File: config.mk
export PLATFORM = ihp-sg13g2
export DESIGN_NAME = seq_detector_prog_flat
export DESIGN_NICKNAME = d
export VERILOG_FILES = /design/src/rtl/seq_detector_prog_if.sv /design/src/rtl/seq_detector_prog.sv /design/src/flat_wrapper.sv
export SDC_FILE = /design/constraint.sdc
export NUM_CORES = 1
export LEC_CHECK = 0
export BUFFER_PORTS_ARGS = -buffer_cell sg13g2_buf_4
export CAP_MARGIN = 5
export CELL_PAD_IN_SITES_DETAIL_PLACEMENT = 1
export CELL_PAD_IN_SITES_GLOBAL_PLACEMENT = 1
export CORE_MARGIN = 20
export CORE_UTILIZATION = 42
export DETAILED_ROUTE_END_ITERATION = 10
export HOLD_SLACK_MARGIN = 0.1
export PLACE_DENSITY = 0.78
export SLEW_MARGIN = 20
export SYNTH_ARGS = -nofsm -noshare
export SYNTH_HDL_FRONTEND = slang
export SYNTH_SLANG_ARGS = --single-unit
File: constraint.sdc
create_clock -name clk -period 1.5 [get_ports clk]
set_clock_uncertainty 0.2 [all_clocks]
set_input_delay 0.075 -clock clk [delete_from_list [all_inputs] [get_ports clk]]
set_output_delay 0.075 -clock clk [all_outputs]
set_load 0.01 [all_outputs]
File: src/rtl/seq_detector_prog_if.sv
// Bus between a serial-stream source and the programmable pattern detector.
// The master modport drives the bit stream and configuration; the slave modport is the detector.
interface seq_detector_prog_if #(
    parameter int unsigned MAX_LEN = 8,
    parameter int unsigned CNT_W   = 16
);
    localparam int unsigned LEN_W = $clog2(MAX_LEN + 1);

    logic               x;
    logic               x_valid;
    logic               cfg_load;
    logic [MAX_LEN-1:0] cfg_pattern;
    logic [LEN_W-1:0]   cfg_len;
    logic               cfg_overlap;
    logic               y;
    logic [CNT_W-1:0]   match_count;
    logic               armed;

    modport master (
        output x, x_valid, cfg_load, cfg_pattern, cfg_len, cfg_overlap,
        input  y, match_count, armed
    );

    modport slave (
        input  x, x_valid, cfg_load, cfg_pattern, cfg_len, cfg_overlap,
        output y, match_count, armed
    );
endinterface

File: src/rtl/seq_detector_prog.sv
// Runtime-programmable Mealy serial pattern detector with input qualification,
// selectable overlap mode and a saturating match counter.
module seq_detector_prog #(
    parameter int unsigned        MAX_LEN       = 8,
    parameter int unsigned        CNT_W         = 16,
    parameter logic [MAX_LEN-1:0] RESET_PATTERN = 'b1011,
    parameter int unsigned        RESET_LEN     = 4,
    parameter bit                 RESET_OVERLAP = 1'b1
) (
    input logic               clk,
    input logic               reset,
    seq_detector_prog_if.slave bus
);
    localparam int unsigned LEN_W       = $clog2(MAX_LEN + 1);
    localparam int unsigned HIST_W      = MAX_LEN - 1;
    localparam bit          RESET_ARMED = (RESET_LEN != 0) && (RESET_LEN <= MAX_LEN);
    localparam logic [LEN_W-1:0] FILL_MAX = LEN_W'(MAX_LEN - 1);

    logic [MAX_LEN-1:0] pat_q;
    logic [LEN_W-1:0]   len_q;
    logic               ovl_q;
    logic               armed_q;
    logic [HIST_W-1:0]  hist_q;
    logic [LEN_W-1:0]   fill_q;
    logic [CNT_W-1:0]   cnt_q;

    logic [MAX_LEN-1:0] cand;
    logic [MAX_LEN-1:0] mask;
    logic               fill_ok;
    logic               pat_ok;
    logic               hit;

    always_comb begin
        cand = {hist_q, bus.x};
        mask = '0;
        for (int i = 0; i < MAX_LEN; i++) begin
            mask[i] = (LEN_W'(i) < len_q);
        end
        // Only meaningful when armed, so len_q >= 1 and the subtraction cannot wrap.
        fill_ok = (fill_q >= (len_q - LEN_W'(1)));
        pat_ok  = (((cand ^ pat_q) & mask) == '0);
        hit     = bus.x_valid & ~bus.cfg_load & ~reset & armed_q & fill_ok & pat_ok;
    end

    assign bus.y           = hit;
    assign bus.match_count = cnt_q;
    assign bus.armed       = armed_q;

    always_ff @(posedge clk) begin
        if (reset) begin
            pat_q   <= RESET_PATTERN;
            len_q   <= LEN_W'(RESET_LEN);
            ovl_q   <= RESET_OVERLAP;
            armed_q <= RESET_ARMED;
            hist_q  <= '0;
            fill_q  <= '0;
            cnt_q   <= '0;
        end else if (bus.cfg_load) begin
            pat_q   <= bus.cfg_pattern;
            len_q   <= bus.cfg_len;
            ovl_q   <= bus.cfg_overlap;
            armed_q <= (bus.cfg_len != '0) && (bus.cfg_len <= LEN_W'(MAX_LEN));
            hist_q  <= '0;
            fill_q  <= '0;
            cnt_q   <= '0;
        end else if (bus.x_valid) begin
            // Non-overlapping mode restarts from an empty history after every match.
            if (hit && !ovl_q) begin
                hist_q <= '0;
                fill_q <= '0;
            end else begin
                hist_q <= cand[HIST_W-1:0];
                if (fill_q != FILL_MAX) begin
                    fill_q <= fill_q + LEN_W'(1);
                end
            end
            if (hit && (cnt_q != '1)) begin
                cnt_q <= cnt_q + CNT_W'(1);
            end
        end
    end
endmodule

File: src/flat_wrapper.sv
// flat-port wrapper written by rule: the top's interface ports become plain ports
module seq_detector_prog_flat 
#(
    parameter int unsigned        MAX_LEN       = 8,
    parameter int unsigned        CNT_W         = 16,
    parameter logic [MAX_LEN-1:0] RESET_PATTERN = 'b1011,
    parameter int unsigned        RESET_LEN     = 4,
    parameter bit                 RESET_OVERLAP = 1'b1
)
  (clk, reset, bus_x, bus_x_valid, bus_cfg_load, bus_cfg_pattern, bus_cfg_len, bus_cfg_overlap, bus_y, bus_match_count, bus_armed);
  seq_detector_prog_if #(.MAX_LEN(MAX_LEN), .CNT_W(CNT_W)) bus_i ();
  input logic clk;
  input logic reset;
  input wire logic [$bits(bus_i.x)-1:0] bus_x;
  input wire logic [$bits(bus_i.x_valid)-1:0] bus_x_valid;
  input wire logic [$bits(bus_i.cfg_load)-1:0] bus_cfg_load;
  input wire logic [$bits(bus_i.cfg_pattern)-1:0] bus_cfg_pattern;
  input wire logic [$bits(bus_i.cfg_len)-1:0] bus_cfg_len;
  input wire logic [$bits(bus_i.cfg_overlap)-1:0] bus_cfg_overlap;
  output wire logic [$bits(bus_i.y)-1:0] bus_y;
  output wire logic [$bits(bus_i.match_count)-1:0] bus_match_count;
  output wire logic [$bits(bus_i.armed)-1:0] bus_armed;
  assign bus_i.x = bus_x;
  assign bus_i.x_valid = bus_x_valid;
  assign bus_i.cfg_load = bus_cfg_load;
  assign bus_i.cfg_pattern = bus_cfg_pattern;
  assign bus_i.cfg_len = bus_cfg_len;
  assign bus_i.cfg_overlap = bus_cfg_overlap;
  assign bus_y = bus_i.y;
  assign bus_match_count = bus_i.match_count;
  assign bus_armed = bus_i.armed;
  seq_detector_prog #(.MAX_LEN(MAX_LEN), .CNT_W(CNT_W), .RESET_PATTERN(RESET_PATTERN), .RESET_LEN(RESET_LEN), .RESET_OVERLAP(RESET_OVERLAP)) u_core (.clk(clk), .reset(reset), .bus(bus_i));
endmodule
File: ihp-sg13g2_excerpts/config.mk
# Some lines of ihp-sg13g2/config.mk
# A value set with ?= is a default, which the design's own settings replace.
export DONT_USE_CELLS += \
sg13g2_lgcp_1 \
sg13g2_sighold \
sg13g2_slgcp_1 \
sg13g2_dfrbp_2
export CORE_MARGIN ?= 17.5
export PLACE_DENSITY ?= 0.65
export MIN_ROUTING_LAYER    ?= Metal2
export MAX_ROUTING_LAYER    ?= Metal5
File: ihp-sg13g2_excerpts/tech.lef
# Some lines of ihp-sg13g2/lef/sg13g2_tech.lef
LAYER Metal1
  TYPE ROUTING ;
  DIRECTION HORIZONTAL ;
  PITCH 0.42 ;
  WIDTH 0.16 ;
END Metal1
LAYER Metal2
  TYPE ROUTING ;
  DIRECTION VERTICAL ;
  PITCH 0.48 ;
  WIDTH 0.20 ;
END Metal2
LAYER Metal3
  TYPE ROUTING ;
  DIRECTION HORIZONTAL ;
  PITCH 0.42 ;
  WIDTH 0.20 ;
END Metal3
LAYER Metal4
  TYPE ROUTING ;
  DIRECTION VERTICAL ;
  PITCH 0.48 ;
  WIDTH 0.20 ;
END Metal4
LAYER Metal5
  TYPE ROUTING ;
  DIRECTION HORIZONTAL ;
  PITCH 0.42 ;
  WIDTH 0.20 ;
END Metal5
# Some lines of ihp-sg13g2/lef/sg13g2_stdcell.lef
SITE CoreSite
  CLASS CORE ;
  SIZE 0.48 BY 3.78 ;
END CoreSite
File: ihp-sg13g2_excerpts/setRC.tcl
# Some lines of ihp-sg13g2/setRC.tcl
# kohm/um and pF/um, for estimates until the routed wires are extracted.
set_layer_rc -layer Metal2 -resistance 2.53519E-03 -capacitance 1.69121E-04
set_layer_rc -layer Metal3 -resistance 1.54329E-03 -capacitance 1.82832E-04
set_layer_rc -layer Metal4 -resistance 6.31424E-04 -capacitance 1.66454E-04
set_layer_rc -layer Metal5 -resistance 6.84051E-04 -capacitance 8.57431E-05
set_wire_rc -signal -resistance 2.07259E-03 -capacitance 1.73072E-04
set_wire_rc -clock -resistance 2.48603E-03 -capacitance 1.44812E-04
File: ihp-sg13g2_excerpts/cells.lib
/* An excerpt, not the whole library; the values are those that the flow read. Cells: for some kinds
   of gate, the type with the most total area after synthesis (run 1). It also covers part of the
   worst setup path after layout (run 1). Delay tables are given for some arcs of that path, cut to
   the rows and columns near its slews and loads. Of an arc's conditions, only those that set its
   delay on the path are kept. Other cells, attributes and tables are omitted. */
/* ihp-sg13g2/lib/sg13g2_stdcell_typ_1p20V_25C.lib */
library (sg13g2_stdcell_typ_1p20V_25C) {
  delay_model : table_lookup;
  capacitive_load_unit (1,pf);
  leakage_power_unit : "1pW";
  time_unit : "1ns";
  voltage_unit : "1V";
  nom_temperature : 25;
  nom_voltage : 1.2;
  operating_conditions (sg13g2_stdcell_typ_1p20V_25C) {
    process : 1;
    temperature : 25;
    voltage : 1.2;
  }
  lu_table_template (TIMING_DELAY_7x7ds1) {
    variable_1 : input_net_transition;
    variable_2 : total_output_net_capacitance;
  }
  cell (sg13g2_a21o_1) {
    area : 12.7008;
    pin (X) {
      direction : "output";
      function : "((A1*A2)+B1)";
      timing () {
        related_pin : "A2";
        timing_sense : positive_unate;
        timing_type : combinational;
        when : "!B1";
        cell_fall (TIMING_DELAY_7x7ds1) {
          index_1 ("0.0186, 0.0966");
          index_2 ("0.001, 0.0234");
          values ( \
            "0.100553, 0.165033", \
            "0.131804, 0.196942" \
          );
        }
      }
    }
    pin (A1) {
      direction : "input";
      capacitance : 0.00271758;
      rise_capacitance : 0.00270998;
      fall_capacitance : 0.00272519;
    }
    pin (A2) {
      direction : "input";
      capacitance : 0.00280734;
      rise_capacitance : 0.00285139;
      fall_capacitance : 0.00276328;
    }
    pin (B1) {
      direction : "input";
      capacitance : 0.00263163;
      rise_capacitance : 0.00269596;
      fall_capacitance : 0.00256731;
    }
  }
  cell (sg13g2_and3_2) {
    area : 12.7008;
    pin (X) {
      direction : "output";
      function : "(A*B*C)";
      timing () {
        related_pin : "B";
        timing_sense : positive_unate;
        timing_type : combinational;
        cell_rise (TIMING_DELAY_7x7ds1) {
          index_1 ("0.0186, 0.0966");
          index_2 ("0.001, 0.0468, 0.078");
          values ( \
            "0.121094, 0.210044, 0.255274", \
            "0.153584, 0.242931, 0.288392" \
          );
        }
      }
    }
    pin (A) {
      direction : "input";
      capacitance : 0.00255446;
      rise_capacitance : 0.00255073;
      fall_capacitance : 0.00255819;
    }
    pin (B) {
      direction : "input";
      capacitance : 0.00252396;
      rise_capacitance : 0.00257083;
      fall_capacitance : 0.00247709;
    }
    pin (C) {
      direction : "input";
      capacitance : 0.00252784;
      rise_capacitance : 0.00258596;
      fall_capacitance : 0.00246972;
    }
  }
  cell (sg13g2_buf_8) {
    area : 23.5872;
    pin (X) {
      direction : "output";
      function : "A";
      timing () {
        related_pin : "A";
        timing_sense : positive_unate;
        timing_type : combinational;
        cell_rise (TIMING_DELAY_7x7ds1) {
          index_1 ("0.0186, 0.0966, 0.174");
          index_2 ("0.001, 0.1872, 0.312");
          values ( \
            "0.0558704, 0.128711, 0.172578", \
            "0.0936785, 0.167695, 0.211413", \
            "0.118276, 0.194256, 0.23788" \
          );
        }
      }
    }
    pin (A) {
      direction : "input";
      capacitance : 0.00856578;
      rise_capacitance : 0.00870885;
      fall_capacitance : 0.00842272;
    }
  }
  cell (sg13g2_dfrbpq_1) {
    area : 48.9888;
    cell_leakage_power : 510.516;
    pin (Q) {
      direction : "output";
      function : "IQ";
    }
    pin (CLK) {
      direction : "input";
      capacitance : 0.00276968;
      rise_capacitance : 0.00296935;
      fall_capacitance : 0.00253673;
    }
    pin (D) {
      direction : "input";
      capacitance : 0.00141962;
      rise_capacitance : 0.00140953;
      fall_capacitance : 0.00142972;
    }
    pin (RESET_B) {
      direction : "input";
      capacitance : 0.00508666;
      rise_capacitance : 0.00509659;
      fall_capacitance : 0.00507838;
    }
    ff (IQ,IQN) {
      clear : "RESET_B'";
      clocked_on : "CLK";
      next_state : "D";
    }
  }
  cell (sg13g2_dfrbpq_2) {
    area : 50.8032;
    pin (Q) {
      direction : "output";
      function : "IQ";
      timing () {
        related_pin : "CLK";
        timing_sense : non_unate;
        timing_type : rising_edge;
        cell_fall (TIMING_DELAY_7x7ds1) {
          index_1 ("0.0186, 0.0966");
          index_2 ("0.001, 0.0468");
          values ( \
            "0.166796, 0.229169", \
            "0.204373, 0.266674" \
          );
        }
      }
    }
    pin (CLK) {
      direction : "input";
      capacitance : 0.00277906;
      rise_capacitance : 0.00297907;
      fall_capacitance : 0.00254571;
    }
    pin (D) {
      direction : "input";
      capacitance : 0.00142328;
      rise_capacitance : 0.00141333;
      fall_capacitance : 0.00143324;
    }
    pin (RESET_B) {
      direction : "input";
      capacitance : 0.00513072;
      rise_capacitance : 0.00514108;
      fall_capacitance : 0.00512209;
    }
    ff (IQ,IQN) {
      clear : "RESET_B'";
      clocked_on : "CLK";
      next_state : "D";
    }
  }
  cell (sg13g2_mux2_1) {
    area : 18.144;
    cell_leakage_power : 246.339;
    pin (X) {
      direction : "output";
      function : "(!S*A0)+(S*A1)";
    }
    pin (A0) {
      direction : "input";
      capacitance : 0.00278055;
      rise_capacitance : 0.00282301;
      fall_capacitance : 0.00273808;
    }
    pin (A1) {
      direction : "input";
      capacitance : 0.00288461;
      rise_capacitance : 0.0029269;
      fall_capacitance : 0.00284232;
    }
    pin (S) {
      direction : "input";
      capacitance : 0.00505031;
      rise_capacitance : 0.00509659;
      fall_capacitance : 0.00500403;
    }
  }
  cell (sg13g2_nand3_1) {
    area : 9.072;
    cell_leakage_power : 87.1848;
    pin (Y) {
      direction : "output";
      function : "!(A*B*C)";
    }
    pin (A) {
      direction : "input";
      capacitance : 0.00287977;
      rise_capacitance : 0.00291574;
      fall_capacitance : 0.0028438;
    }
    pin (B) {
      direction : "input";
      capacitance : 0.00300949;
      rise_capacitance : 0.00311491;
      fall_capacitance : 0.00290407;
    }
    pin (C) {
      direction : "input";
      capacitance : 0.00297917;
      rise_capacitance : 0.00310025;
      fall_capacitance : 0.00285809;
    }
  }
  cell (sg13g2_nand4_1) {
    area : 10.8864;
    pin (Y) {
      direction : "output";
      function : "!(A*B*C*D)";
      timing () {
        related_pin : "A";
        timing_sense : negative_unate;
        timing_type : combinational;
        cell_fall (TIMING_DELAY_7x7ds1) {
          index_1 ("0.0186, 0.0966, 0.174");
          index_2 ("0.001, 0.0234");
          values ( \
            "0.0571422, 0.23621", \
            "0.0832838, 0.269501", \
            "0.101703, 0.302745" \
          );
        }
      }
    }
    pin (A) {
      direction : "input";
      capacitance : 0.00287103;
      rise_capacitance : 0.00290247;
      fall_capacitance : 0.00283958;
    }
    pin (B) {
      direction : "input";
      capacitance : 0.00301034;
      rise_capacitance : 0.00310698;
      fall_capacitance : 0.00291369;
    }
    pin (C) {
      direction : "input";
      capacitance : 0.00302907;
      rise_capacitance : 0.00313842;
      fall_capacitance : 0.00291972;
    }
    pin (D) {
      direction : "input";
      capacitance : 0.00299934;
      rise_capacitance : 0.00312127;
      fall_capacitance : 0.00287742;
    }
  }
  cell (sg13g2_o21ai_1) {
    area : 9.072;
    pin (Y) {
      direction : "output";
      function : "!((A1+A2)*B1)";
      timing () {
        related_pin : "A2";
        timing_sense : negative_unate;
        timing_type : combinational;
        cell_fall (TIMING_DELAY_7x7ds1) {
          index_1 ("0.0186, 0.0966, 0.174");
          index_2 ("0.001, 0.0234, 0.039");
          values ( \
            "0.0393224, 0.133673, 0.19786", \
            "0.0625656, 0.168741, 0.233757", \
            "0.0752713, 0.197652, 0.26575" \
          );
        }
      }
    }
    pin (A1) {
      direction : "input";
      capacitance : 0.00337155;
      rise_capacitance : 0.00346418;
      fall_capacitance : 0.00327892;
    }
    pin (A2) {
      direction : "input";
      capacitance : 0.0033406;
      rise_capacitance : 0.00352754;
      fall_capacitance : 0.00315366;
    }
    pin (B1) {
      direction : "input";
      capacitance : 0.00320963;
      rise_capacitance : 0.00329962;
      fall_capacitance : 0.00311964;
    }
  }
}
After elaboration in Yosys (flattened, before gate mapping)
Cells that the tools add are included.
W data, S select, Z words.
Word-level totals
  register bits after elaboration: 41
  input bits: 18
  output and inout bits: 18
  logic and storage cells: 44
Operators by class
  $add $sub $neg: 3
  order comparisons: 10
  equal/unequal tests: 2
  multiplexer cells: 3
  bitwise gates (word level): 9
  reduce and logical (&&, ||, !) cells: 10
Operator list (count)
  $add A16 B1 Y16 const B: 1
  $lt A3 B4 Y1 const A: 4
  $ne A16 B16 Y1 const B: 1
  $and A8 B8 Y8: 1
  $logic_not A8 Y1: 1
  $lt A1 B4 Y1 const A: 2
  $lt A2 B4 Y1 const A: 2
  $mux W4: 2
  $xor A8 B8 Y8: 1
  $mux W7: 1
  $and A1 B1 Y1: 5
  $add A4 B1 Y4 const B: 1
  $ge A4 B4 Y1: 1
  $le A4 B4 Y1 const B: 1
  $ne A4 B3 Y1 const B: 1
  $reduce_and A2 Y1: 2
  $reduce_bool A4 Y1: 1
  $sub A4 B1 Y4 const B: 1
  $logic_and A1 B1 Y1: 3
  $not A1 Y1: 2
  $reduce_bool A2 Y1: 1
  $reduce_or A2 Y1: 1
  $logic_not A1 Y1: 1

Logic depth before layout (Yosys ltp)
Gate-level depths: netlist (run 1).
  depth after elaboration: 9
  mapped depth: 9
  gate-level depth less buffers: 6

Worst setup path after synthesis (run 1)
No wires, ideal clock.
  path type: reg-to-reg
  start: register u_core.len_q[2]
  end: register u_core.cnt_q[14] (netlist: u_core.bus.match_count[14])
  library setup time: 0.138 ns
  data arrival time: 1.239 ns
  data required time: 1.162 ns
  slack: -0.077 ns
  cell stages (with the launch flop): 10
  buffers on the path: 3
  clock period less this slack: 1.577 ns
  path through: dfrbpq_1 > buf_8 > or4_1 > a22oi_1 > nand4_1 > a221oi_1 > buf_8 > buf_16 > nand4_1 > a221oi_1
Between the ends
  cells in the longest elaborated chain, start to end: 6
  elaborated cells on any way between the ends: 16
  classes of those cells: add/sub (1); order compare (9); bitwise (3); reduce/logical (3)
Ends and longest elaborated chain
  from (decl): line seq_detector_prog.sv:20  | logic [LEN_W-1:0] len_q;
  from (signal assigned): line seq_detector_prog.sv:52  | len_q <= LEN_W'(RESET_LEN);
  from (signal assigned): line seq_detector_prog.sv:60  | len_q <= bus.cfg_len;
  $sub A4 B1 Y4, or another cell as far along: line seq_detector_prog.sv:40  | fill_ok = (fill_q >= (len_q - LEN_W'(1)));
  $ge A4 B4 Y1 / $and A8 B8 Y8 (equally long branches): line seq_detector_prog.sv:40, seq_detector_prog.sv:41
  $and A1 B1 Y1 / $logic_not A8 Y1 (equally long branches): line seq_detector_prog.sv:42, seq_detector_prog.sv:41
  $and A1 B1 Y1 *: line seq_detector_prog.sv:42  | hit = bus.x_valid & ~bus.cfg_load & ~reset & armed_q & fill_ok & pat_ok;
  $logic_and A1 B1 Y1 *: line seq_detector_prog.sv:77  | if (hit && (cnt_q != '1)) begin
  $reduce_and A2 Y1 (no source line) *
  to (signal assigned): line seq_detector_prog.sv:78  | cnt_q <= cnt_q + CNT_W'(1);
  to (decl): line seq_detector_prog.sv:25  | logic [CNT_W-1:0] cnt_q;
Every way passes the cells marked *; elsewhere a longest branch is shown, timed or not.
A chain may end at the register's enable or synchronous reset.

Final worst setup path (run 1)
  start: register u_core.len_q[2]
  end: register u_core.hist_q[2]
Between the ends
  cells in the longest elaborated chain, start to end: 6
  elaborated cells on any way between the ends: 16
  classes of those cells: add/sub (1); order compare (9); mux (1); bitwise (3); reduce/logical (2)
Ends and longest elaborated chain
  $sub A4 B1 Y4, or another cell as far along: line seq_detector_prog.sv:40
  $ge A4 B4 Y1 / $and A8 B8 Y8 (equally long branches): line seq_detector_prog.sv:40, seq_detector_prog.sv:41
  $and A1 B1 Y1 / $logic_not A8 Y1 (equally long branches): line seq_detector_prog.sv:42, seq_detector_prog.sv:41
  $and A1 B1 Y1 *: line seq_detector_prog.sv:42
  $logic_and A1 B1 Y1 *: line seq_detector_prog.sv:68  | if (hit && !ovl_q) begin
  $mux W7 *: line seq_detector_prog.sv:68
  to (signal assigned): line seq_detector_prog.sv:72  | hist_q <= cand[HIST_W-1:0];
  to (decl): line seq_detector_prog.sv:23  | logic [HIST_W-1:0] hist_q;
Marked as above.

The excerpt's cells in the synthesized netlist (run 1)
Instances and area
  dfrbpq_1: count 41, total area 2008.5 um2
  mux2_1: count 16, total area 290.3 um2
  nand3_1: count 21, total area 190.5 um2
  o21ai_1: count 17, total area 154.2 um2
  nand4_1: count 9, total area 98.0 um2
  buf_8: count 3, total area 70.8 um2
  a21o_1: count 5, total area 63.5 um2
  and3_2: count 3, total area 38.1 um2
  types not in the excerpt (23): count 149, total area 1424.2 um2
  all cells: count 264, total area 4338.1 um2

Slew, load and delay along the final worst setup path (run 1)
With extracted wires. A load is pins plus wire; the timer also models wire resistance, so a delay can differ from the table's value at that load.
Start of the path
  path type: reg-to-reg
  clock arrival at the launching flip-flop: 0.2260 ns
Arc by arc
  dfrbpq_2: pins CLK to Q, edge in and out rise to fall, input wire delay 0.0000 ns, slew at the input 0.0517 ns, load capacitance 0.0306 pF, cell delay 0.2228 ns, output arrival 0.4488 ns
  buf_8: pins A to X, edge in and out fall to fall, input wire delay 0.0003 ns, slew at the input 0.0593 ns, load capacitance 0.0240 pF, cell delay 0.0905 ns, output arrival 0.5396 ns
  buf_2: pins A to X, edge in and out fall to fall, input wire delay 0.0004 ns, slew at the input 0.0255 ns, load capacitance 0.0135 pF, cell delay 0.0810 ns, output arrival 0.6210 ns
  a21o_1: pins A2 to X, edge in and out fall to fall, input wire delay 0.0001 ns, slew at the input 0.0329 ns, load capacitance 0.0040 pF, cell delay 0.1148 ns, output arrival 0.7359 ns
  a22oi_1: pins B2 to Y, edge in and out fall to rise, input wire delay 0.0000 ns, slew at the input 0.0300 ns, load capacitance 0.0049 pF, cell delay 0.0761 ns, output arrival 0.8120 ns
  nand4_1: pins A to Y, edge in and out rise to fall, input wire delay 0.0000 ns, slew at the input 0.0847 ns, load capacitance 0.0060 pF, cell delay 0.1204 ns, output arrival 0.9325 ns
  a221oi_1: pins C1 to Y, edge in and out fall to rise, input wire delay 0.0001 ns, slew at the input 0.1070 ns, load capacitance 0.0042 pF, cell delay 0.1164 ns, output arrival 1.0489 ns
  buf_2: pins A to X, edge in and out rise to rise, input wire delay 0.0000 ns, slew at the input 0.1208 ns, load capacitance 0.0236 pF, cell delay 0.1362 ns, output arrival 1.1851 ns
  buf_8: pins A to X, edge in and out rise to rise, input wire delay 0.0004 ns, slew at the input 0.0602 ns, load capacitance 0.0343 pF, cell delay 0.0891 ns, output arrival 1.2746 ns
  and3_2: pins B to X, edge in and out rise to rise, input wire delay 0.0003 ns, slew at the input 0.0313 ns, load capacitance 0.0259 pF, cell delay 0.1746 ns, output arrival 1.4495 ns
  buf_8: pins A to X, edge in and out rise to rise, input wire delay 0.0002 ns, slew at the input 0.0768 ns, load capacitance 0.0462 pF, cell delay 0.1015 ns, output arrival 1.5513 ns
  o21ai_1: pins A2 to Y, edge in and out rise to fall, input wire delay 0.0011 ns, slew at the input 0.0372 ns, load capacitance 0.0087 pF, cell delay 0.0782 ns, output arrival 1.6306 ns
End of the path
  data arrival time: 1.6307 ns
  data required time: 1.3967 ns
  slack: -0.2340 ns

==> flow_summary.toml, run 1 <==
[die]
die_area_sq_um = 20060
die_w_um = 141.6
ios = 36
rows = 26
die_h_um = 141.6
initial_core_util_pct = 43.58
taps = 0
coreArea_sq_um = 9954

[logic_synthesis]
synth_compound_area_share_pct = 10.37
synthesis.area_sq_um = 4338
post-synth-top-count-cell = "dfrbpq_1"
ys_warn_count = 1
yosysSeqAreaShare_pct = 46.30
synth_cell_types = 31
synthFlopType = "dfrbpq_1"
synth_area_leaders = "dfrbpq_1 (46%), mux2_1 (6.7%), nand3_1 (4.4%)"
synth_commonest_cells = "dfrbpq_1 (41), nand3_1 (21), o21ai_1 (17)"
synth_xor_area_share_pct = 3.011
synthSimpleGateAreaFrac_pct = 27.23
synth_mux_area_share_pct = 6.692
synth_top_area_share_pct = 46.30
synth_comb_area_leader = "simple AND/OR/NAND/NOR gates"
yosys.area.top_type = "dfrbpq_1"
synth-seq-cells = 41
synth_area_per_cell_sq_um = 16.43
synthCells = 264

[global_route]
grt_max_degree = 9
grt_use_metal3_pct = 10.54
metal4_usage_pct = 0.3313
grt_pass1_wl_mm = 17.68
antenna_found_initial = 0
use_metal2_pct = 22.48
grt_most_used_layer = "Metal2"
first_global_vias = 2637
grtUsageTotal_pct = 7.942
gr-total-overflow = 0

[sta]
slew_violations = 0
setup_ws_ps = -234.0
setup_violations = 28
timing.final.crit_share_pct = 115.6
max-slew-margin-rel_pct = 89.58
period_needed_ps = 1734
hold_viol = 0
drv_fanout = 0
max_freq_mhz = 576.7
worst_pin_slew_ps = 261.3
hold_ws_ps = 133.9
rsz0062_at_grt = "true"

[critical_path]
worst_setup_path_end_kind = "flip-flop"
crit_fanout = 7
critPathArrivalTime_ps = 1630
worst-r2r-setup-slack_ps = -230
worst-setup-path-type = "flip-flop to flip-flop"
crit_required_ps = 1400
cp-start-kind = "flip-flop"

[min_path]
hp-class = "input port to flip-flop"

[flow_run]
maxCapViolCount = 0

[clock_tree]
htree_levels = 3
root_buffer = "buf_4"
cts_tree = "done"
path_clk_slew_ps = 50
clock-sinks = 41
clk_path_buf_depth = 2
insertion_delay_ps = 230
tritoncts.num_buffers = 9

[finish]
fin_util_pct = 64.47
syn2layout_area_growth_pct = 47.93
fill_cells = 678
antenna_cells = 0
drive_gt1_share_pct = 16.34
fin_nets = 466

[power_and_ir_drop]
fin_total_pwr_w = 0.002267
power.leakage_nw = 213.4
peakVddDrop_uv = 6703
p_per_area_nw_per_um2 = 353.2

[routing]
ant_nets = 0
wl_per_cell_um = 25.38
drc_errors = 0
vias_per_cell = 5.534
dr.pass1.iters = 4
routed_wl_mm = 11.50
via_count = 2507
drtIter0Drc = 127

[placement]
gp_congestion = 0.5103
dpl_worst_slack_ps = -145.6
io_buffers = 35
hpwl_mm = 7.450

[run_status]
status = "complete, but fails checks"
violations = "setup timing"
-- worst paths after layout --
path / end / start / cells past startpoint
hold / removal: u_core.pat_q[3] / bus_cfg_load / 4
setup / recovery: u_core.hist_q[2] / u_core.len_q[2] / 11
setup reg to reg: u_core.hist_q[2] / u_core.len_q[2] / 11
hold reg to reg: u_core.bus.match_count[15] / u_core.bus.match_count[15] / 2
-- per-stage QoR --
| stage | area (sq um) | instances | setup TNS (ps) |
|---|---|---|---|
| 6_report | 6418 | 453 | -5190 |
| 5_1_grt | 6418 | 453 | -7639 |
| 4_1_cts | 6358 | 450 | -3772 |
| 3_5_place_dp | 5588 | 400 | -2752 |
| 3_3_place_gp | 5588 | 400 | -1804 |
| 2_1_floorplan | 4632 | 304 | -103.2 |
-- routing by layer --
layer	wire length, um	share of wire, %	up-vias
Metal1	-	-	1289
Metal2	6791	59	1151
Metal3	4184	36	64
Metal4	487	4.2	3
Metal5	35	0.30	-
-- flip-flops by register name (all words and copies together) (netlist names) --
register and flops:
u_core.fill_q 4, u_core.len_q 4, u_core.bus.match_count 16, u_core.ovl_q 1, u_core.hist_q 7, u_core.pat_q 8
u_core.bus.armed 1
-- critical path, cell delays in order, from the launching register on --
cell and delay [ps]:
dfrbpq_2 220, buf_8 90, buf_2 80, a21o_1 110, a22oi_1 80, nand4_1 120
a221oi_1 120, buf_2 140, buf_8 90, and3_2 170, buf_8 100, o21ai_1 80
-- final cells by class --
cell class | instances | area [sq um] | area share, %
clock inverters | 7 | 38.10 | 0.5937
clock buffers | 9 | 130.6 | 2.036
tie cells | 41 | 297.6 | 4.637
flip-flops and latches | 41 | 2016 | 31.41
multi-input cells | 194 | 2096 | 32.65
inverters | 12 | 65.32 | 1.018
repair buffers | 149 | 1774 | 27.65
-- timing repair --
action,in CTS,in global routing
setup buffers,8,5
pin swaps,24,7
endpoints found under the hold margin,19,0
resized for setup,15,5
endpoints found under the setup margin,28,28
hold buffers,26,0
-- cell usage in the layout (no fill, tap or decap), types with 9 or more instances in the layout --
cell type	count
nand2b_1	14
buf_8	10
tiehi	41
nand2_1	12
buf_1	73
nor2_1	16
inv_1	19
buf_4	43
nand3_1	21
mux2_1	16
a21oi_1	13
and2_1	15
o21ai_1	17
dlygate4sd3_1	26
nand4_1	9
dfrbpq_1	37
-- power by group --
part           switching [W]  internal (W)  total, W
registers          0.0000150       0.00149   0.00150
clock network       0.000290      0.000235  0.000526
logic               0.000107      0.000132  0.000239
total               0.000412       0.00185   0.00227
-- cells by family after synthesis --
kind of cell,count (synthesis)
AOI/OAI and AO/OA,44
other,1
buffers and inverters,28
DFF,41
xor gates and xnor gates,9
muxes,16
and+or+nand+nor,125
No activity file was read; power rests on OpenSTA's default activity.
==> inputs of run 2 (changes only) <==
ABC_AREA = 1   (was default)
ABC_CLOCK_PERIOD_IN_PS = 1500   (was default)
CORE_UTILIZATION = 40   (was 42)
CTS_CLUSTER_DIAMETER = 150   (was default)
PLACE_DENSITY = 0.77   (was 0.78)
==> flow_summary.toml, run 2 <==
[logic_synthesis]
synth_area_leaders = "dfrbpq_1 (49%), nand3_1 (7.7%), a21oi_1 (6.8%)"
yosys.area.top_type = "dfrbpq_1"
synthCells = 282
synthesis.area_sq_um = 4115
post-synth-top-count-cell = "dfrbpq_1"
synth_commonest_cells = "dfrbpq_1 (41), nand2_1 (36), nand3_1 (35), nor2_1 (33), a21oi_1 (31)"
synthFlopType = "dfrbpq_1"
synth_cell_types = 24
synth_area_per_cell_sq_um = 14.59
yosysSeqAreaShare_pct = 48.81
synth-seq-cells = 41
ys_warn_count = 1
synth_top_area_share_pct = 48.81

[power_and_ir_drop]
fin_total_pwr_w = 0.002294
peakVddDrop_uv = 3732
seqPwrFrac_pct = 65.6
combPwrFrac_pct = 11.1
clockPowerShare_pct = 23.2
switching_share_pct = 19.20
p_per_area_nw_per_um2 = 358.4
power.leakage_nw = 204.5
p_sw_w = 0.0004404
p_int_w = 0.001854

[clock_tree]
htree_levels = 3
tritoncts.num_buffers = 9
root_buffer = "buf_4"
clk_path_buf_depth = 2
insertion_delay_ps = 240
cts_tree = "done"
path_clk_slew_ps = 50
clock-sinks = 41

[die]
ios = 36
taps = 0
die_h_um = 141.4
coreArea_sq_um = 9907
die_area_sq_um = 20000
rows = 26
initial_core_util_pct = 41.54
die_w_um = 141.4

[global_route]
antenna_found_initial = 0
grt_most_used_layer = "Metal2"
grt_max_degree = 9
gr-total-overflow = 0
metal4_usage_pct = 0.3560
grt_pass1_wl_mm = 18.99
grtUsageTotal_pct = 8.633
use_metal2_pct = 24.57
first_global_vias = 2761
grt_use_metal3_pct = 11.38

[critical_path]
worst-r2r-setup-slack_ps = -400
crit_fanout = 8
worst-setup-path-type = "flip-flop to flip-flop"
crit_required_ps = 1420
worst_setup_path_end_kind = "flip-flop"
rr_startpoint = "u_core.bus.match_count[1]"
critPathArrivalTime_ps = 1810
rr_worst_depth = 12
r2r_end = "u_core.bus.match_count[1]"
cp-start-kind = "flip-flop"

[sta]
worst_pin_slew_ps = 194.8
rsz0062_at_grt = "true"
slew_violations = 0
drv_fanout = 0
period_needed_ps = 1896
setup_tns_ps = -8355
max_freq_mhz = 527.4
max-slew-margin-rel_pct = 92.23
hold_ws_ps = 114.8
setup_ws_ps = -396.0
timing.final.crit_share_pct = 126.4
setup_violations = 29
hold_viol = 0

[finish]
drive_gt1_share_pct = 20.30
fin_util_pct = 64.62
mostFrequentLayoutCells = "buf_1 (61), buf_4 (46), tiehi (41)"
largest_register_ffs = 16
fin_nets = 486
fill_cells = 701
syn2layout_area_growth_pct = 55.56
antenna_cells = 0
final_common_cell = "buf_1"

[min_path]
hold_path_end = "u_core.pat_q[3]"
hp-class = "flip-flop to flip-flop"
min-delay-start = "u_core.pat_q[3]"
min_path_cells = 2

[run_status]
status = "complete, but fails checks"
violations = "setup timing"

[routing]
via_count = 2717
wl_per_cell_um = 28.02
drc_errors = 0
vias_per_cell = 5.744
routed_wl_mm = 13.25
dr.pass1.iters = 4
drtIter0Drc = 164
ant_nets = 0

[placement]
io_buffers = 35
gp_congestion = 0.4771
hpwl_mm = 7.512

[flow_run]
maxCapViolCount = 0
[run 2: kinds of logic (layout without fill, tap and decap cells)]
family                 Yosys count  in the layout  share of synthesized area, %
AND/OR/NAND/NOR                128            128                         25.88
AO/OA/AOI/OAI                   56             56                         12.52
flip-flops                      41             41                         48.81
buffers and inverters           37            188                         5.908
XOR/XNOR                        19             19                         6.702
other                            1             41                        0.1764
[run 2: how the worst max path moves through the flow]
stage               slack (ps)                    endpoint                      start  depth (start not counted)
floorplan                 -330   u_core.bus.match_count[7]  u_core.bus.match_count[0]                         11
global placement          -210  u_core.bus.match_count[13]  u_core.bus.match_count[2]                         11
detailed placement        -280  u_core.bus.match_count[11]  u_core.bus.match_count[2]                         11
CTS                       -280   u_core.bus.match_count[3]  u_core.bus.match_count[1]                         12
global route              -540   u_core.bus.match_count[1]  u_core.bus.match_count[1]                         12
finish                    -400   u_core.bus.match_count[1]  u_core.bus.match_count[1]                         12
[run 2: timing repair]
action | in CTS | in global routing
pin swaps | 6 | 15
endpoints found under the setup margin | 28 | 31
endpoints found under the hold margin | 25 | 1
gates resized for setup | 30 | 16
setup buffers | 10 | 8
hold buffers | 31 | 1
[run 2: worst max-delay path, stage by stage (launching register included)]
cell	delay (ps)
dfrbpq_2	200
nand2_2	70
nor3_2	90
nand4_1	110
buf_2	110
nor3_2	120
nand4_1	180
nor3_2	190
nand3_1	170
buf_4	140
nand3_1	60
nand2_1	80
nor2_1	60
[run 2: final cells by class]
cell class	instances	area (sq um)	area share, %
flip-flops and latches	41	2016	31.49
multi-input cells	203	1963	30.67
repair buffers	144	1789	27.95
tie cells	41	297.6	4.649
inverters	28	166.9	2.608
clock buffers	9	130.6	2.041
clock inverters	7	38.10	0.5952
[run 2: per-stage QoR]
stage | std cells | setup WS (ps) | cell area (sq um)
after floorplan | 322 | -330.5 | 4413
after global placement | 412 | -205.4 | 5340
after detailed placement | 412 | -279.5 | 5340
after CTS | 469 | -275.2 | 6305
after global routing | 473 | -542.2 | 6401
final | 473 | -396.0 | 6401
[run 2: power groups by stage]
stage / sequential [W] / combinational (W) / clock [W]
after floorplan: 0.00152 / 0.0000826 / 0
after global placement: 0.00152 / 0.000151 / 0
after detailed placement: 0.00152 / 0.000157 / 0
after CTS: 0.00151 / 0.000227 / 0.000525
after global routing: 0.00151 / 0.000274 / 0.000578
final: 0.00151 / 0.000255 / 0.000533
[run 2: layer usage]
layer | up-vias | wire length (um)
Metal5 | - | 10
Metal4 | 6 | 762
Metal3 | 101 | 4673
Metal2 | 1306 | 7807
Metal1 | 1304 | -
==> inputs of run 3 (changes only) <==
--- a/config.mk
+++ b/config.mk
@@ -18,3 +18,3 @@
 export HOLD_SLACK_MARGIN = 0.1
-export PLACE_DENSITY = 0.77
+export PLACE_DENSITY = 0.88
 export SLEW_MARGIN = 20
--- a/constraint.sdc
+++ b/constraint.sdc
@@ -4,2 +4,2 @@
 set_output_delay 0.075 -clock clk [all_outputs]
-set_load 0.01 [all_outputs]
+set_load 0.1 [all_outputs]
==> flow_summary.toml, run 3 (synthesis gave the netlist of run 2 again) <==
[routing]
routed_wl_mm = 13.43
ant_nets = 0
drc_errors = 0
dr.pass1.iters = 4
via_count = 2734
vias_per_cell = 5.905
wl_per_cell_um = 29.01
drtIter0Drc = 219

[die]
taps = 0
die_h_um = 141.4
ios = 36
coreArea_sq_um = 9907
rows = 26
initial_core_util_pct = 41.54
die_w_um = 141.4
die_area_sq_um = 20000

[global_route]
grtUsageTotal_pct = 9.159
gr-total-overflow = 0
first_global_vias = 2822
grt_pass1_wl_mm = 20.00
grt_max_degree = 9
antenna_found_initial = 0

[placement]
hpwl_mm = 7.270
dp_cells = 403
gp_congestion = 0.4711
io_buffers = 35

[finish]
mostFrequentLayoutCells = "buf_1 (51), buf_4 (47), tiehi (41)"
final_common_cell = "buf_1"
stdcell_count = 463
largest_register_ffs = 16
multi_input_area_sq_um = 1989
regArea_sq_um = 2023
drive_gt1_share_pct = 23.76
fin_nets = 476
antenna_cells = 0
syn2layout_area_growth_pct = 52.47
fill_cells = 695

[critical_path]
slowest_delay_ps = 220
crit_path_frequent_cell = "nor3_2"
worstPathCellList = "nand2_2, nor3_2, nand4_1, nor3_2, nand4_1, buf_2, nor3_2, buf_1, nand3_1, buf_4, buf_1, nand3_1, nand2_1, nor2_1"
slowest_stage = "nand4_1"
crit_family = "simple AND/OR/NAND/NOR gates"
path_buf_inv = 4
worst-r2r-setup-slack_ps = -630
rr_worst_depth = 14
worst-setup-path-type = "flip-flop to flip-flop"
r2r_end = "u_core.bus.match_count[8]"
crit_fanout = 3
cp-start-kind = "flip-flop"
crit_required_ps = 1410
critPathArrivalTime_ps = 2030
worst_setup_path_end_kind = "flip-flop"
rr_startpoint = "u_core.bus.match_count[1]"

[power_and_ir_drop]
fin_total_pwr_w = 0.002292
p_per_area_nw_per_um2 = 365.2
peakVddDrop_uv = 3581
power.leakage_nw = 210.1

[sta]
timing.final.crit_share_pct = 141.8
max-slew-margin-rel_pct = 89.88
slew_violations = 0
drv_fanout = 0
worst_pin_slew_ps = 253.7
max_freq_mhz = 470.1
setup_ws_ps = -627.3
hold_viol = 0
setup_violations = 28
rsz0062_at_grt = "true"
period_needed_ps = 2127

[run_status]
status = "complete, but fails checks"
violations = "setup timing"

[min_path]
hp-class = "flip-flop to flip-flop"
hold_path_end = "u_core.fill_q[2]"
min-delay-start = "u_core.fill_q[2]"
min_path_cells = 2

[clock_tree]
path_clk_slew_ps = 50
root_buffer = "buf_4"
cts_tree = "done"
clk_path_buf_depth = 2
insertion_delay_ps = 230
clock-sinks = 41
htree_levels = 3
tritoncts.num_buffers = 9

[flow_run]
maxCapViolCount = 0
==> run 3: cell count changes in the layout (fill, tap and decap cells not counted), sizes merged <==
| cell | change |
|---|---|
| buf | -8 |
| dlygate4sd2 | +1 |
| dlygate4sd3 | -3 |
==> run 3: per-layer routing <==
metal | up-vias | wire length (um) | global-route usage, %
Metal2 | 1309 | 7765 | 26.61
Metal4 | 5 | 924 | 0.3323
Metal3 | 136 | 4708 | 11.70
Metal5 | - | 35 | 0
Metal1 | 1284 | - | -
==> run 3: worst max path at each step <==
| stage | startpoint | endpoint | depth (start not counted) |
|---|---|---|---|
| after detailed placement | u_core.bus.match_count[1] | u_core.bus.match_count[1] | 12 |
| after global placement | u_core.bus.match_count[3] | u_core.bus.match_count[7] | 11 |
| after floorplan | u_core.bus.match_count[1] | u_core.bus.match_count[9] | 11 |
| after CTS | u_core.bus.match_count[1] | u_core.bus.match_count[7] | 11 |
| final | u_core.bus.match_count[1] | u_core.bus.match_count[8] | 14 |
| after global routing | u_core.bus.match_count[1] | u_core.bus.match_count[8] | 14 |
==> run 3: area by class of cell <==
type / count / area share (%)
tie cells: 41 / 4.743
clock buffers: 9 / 2.082
inverters: 28 / 2.718
flip-flops and latches: 41 / 32.24
multi-input cells: 203 / 31.69
clock inverters: 7 / 0.6073
repair buffers: 134 / 25.91
==> run 3: timing repair <==
action | in CTS | in global routing
pin swaps | 4 | 10
setup endpoints to repair | 28 | 38
resized for setup | 23 | 30
hold endpoints to repair | 26 | 0
hold buffers | 28 | 0
setup buffers | 13 | 8
==> run 3: per-stage QoR <==
stage / setup TNS (ps) / area, sq um / worst slack, ps / hold slack (ps) / util (%)
4_1_cts: -6302 / 6118 / -326.5 / 118.5 / 61.76
5_1_grt: -13790 / 6274 / -696.3 / 143.2 / 63.33
3_5_place_dp: -6159 / 5280 / -336.3 / 49.84 / 53.30
3_3_place_gp: -3462 / 5280 / -223.9 / 50.56 / 53.30
6_report: -11880 / 6274 / -627.3 / 118.3 / 63.33
2_1_floorplan: -8062 / 4422 / -543.5 / -20.89 / -
==> run 3: power breakdown <==
group	internal [W]	switching, W	total, W
Sequential	0.00149	0.0000141	0.00151
Clock	0.000235	0.000294	0.000530
Combinational	0.000117	0.000136	0.000254
==> run 3: worst reg2reg max path: stages (launching register included) <==
cell and delay (ps):
dfrbpq_2 200, nand2_2 60, nor3_2 90, nand4_1 220, nor3_2 160, nand4_1 140, buf_2 120, nor3_2 150
buf_1 130, nand3_1 110, buf_4 110, buf_1 70, nand3_1 70, nand2_1 100, nor2_1 80
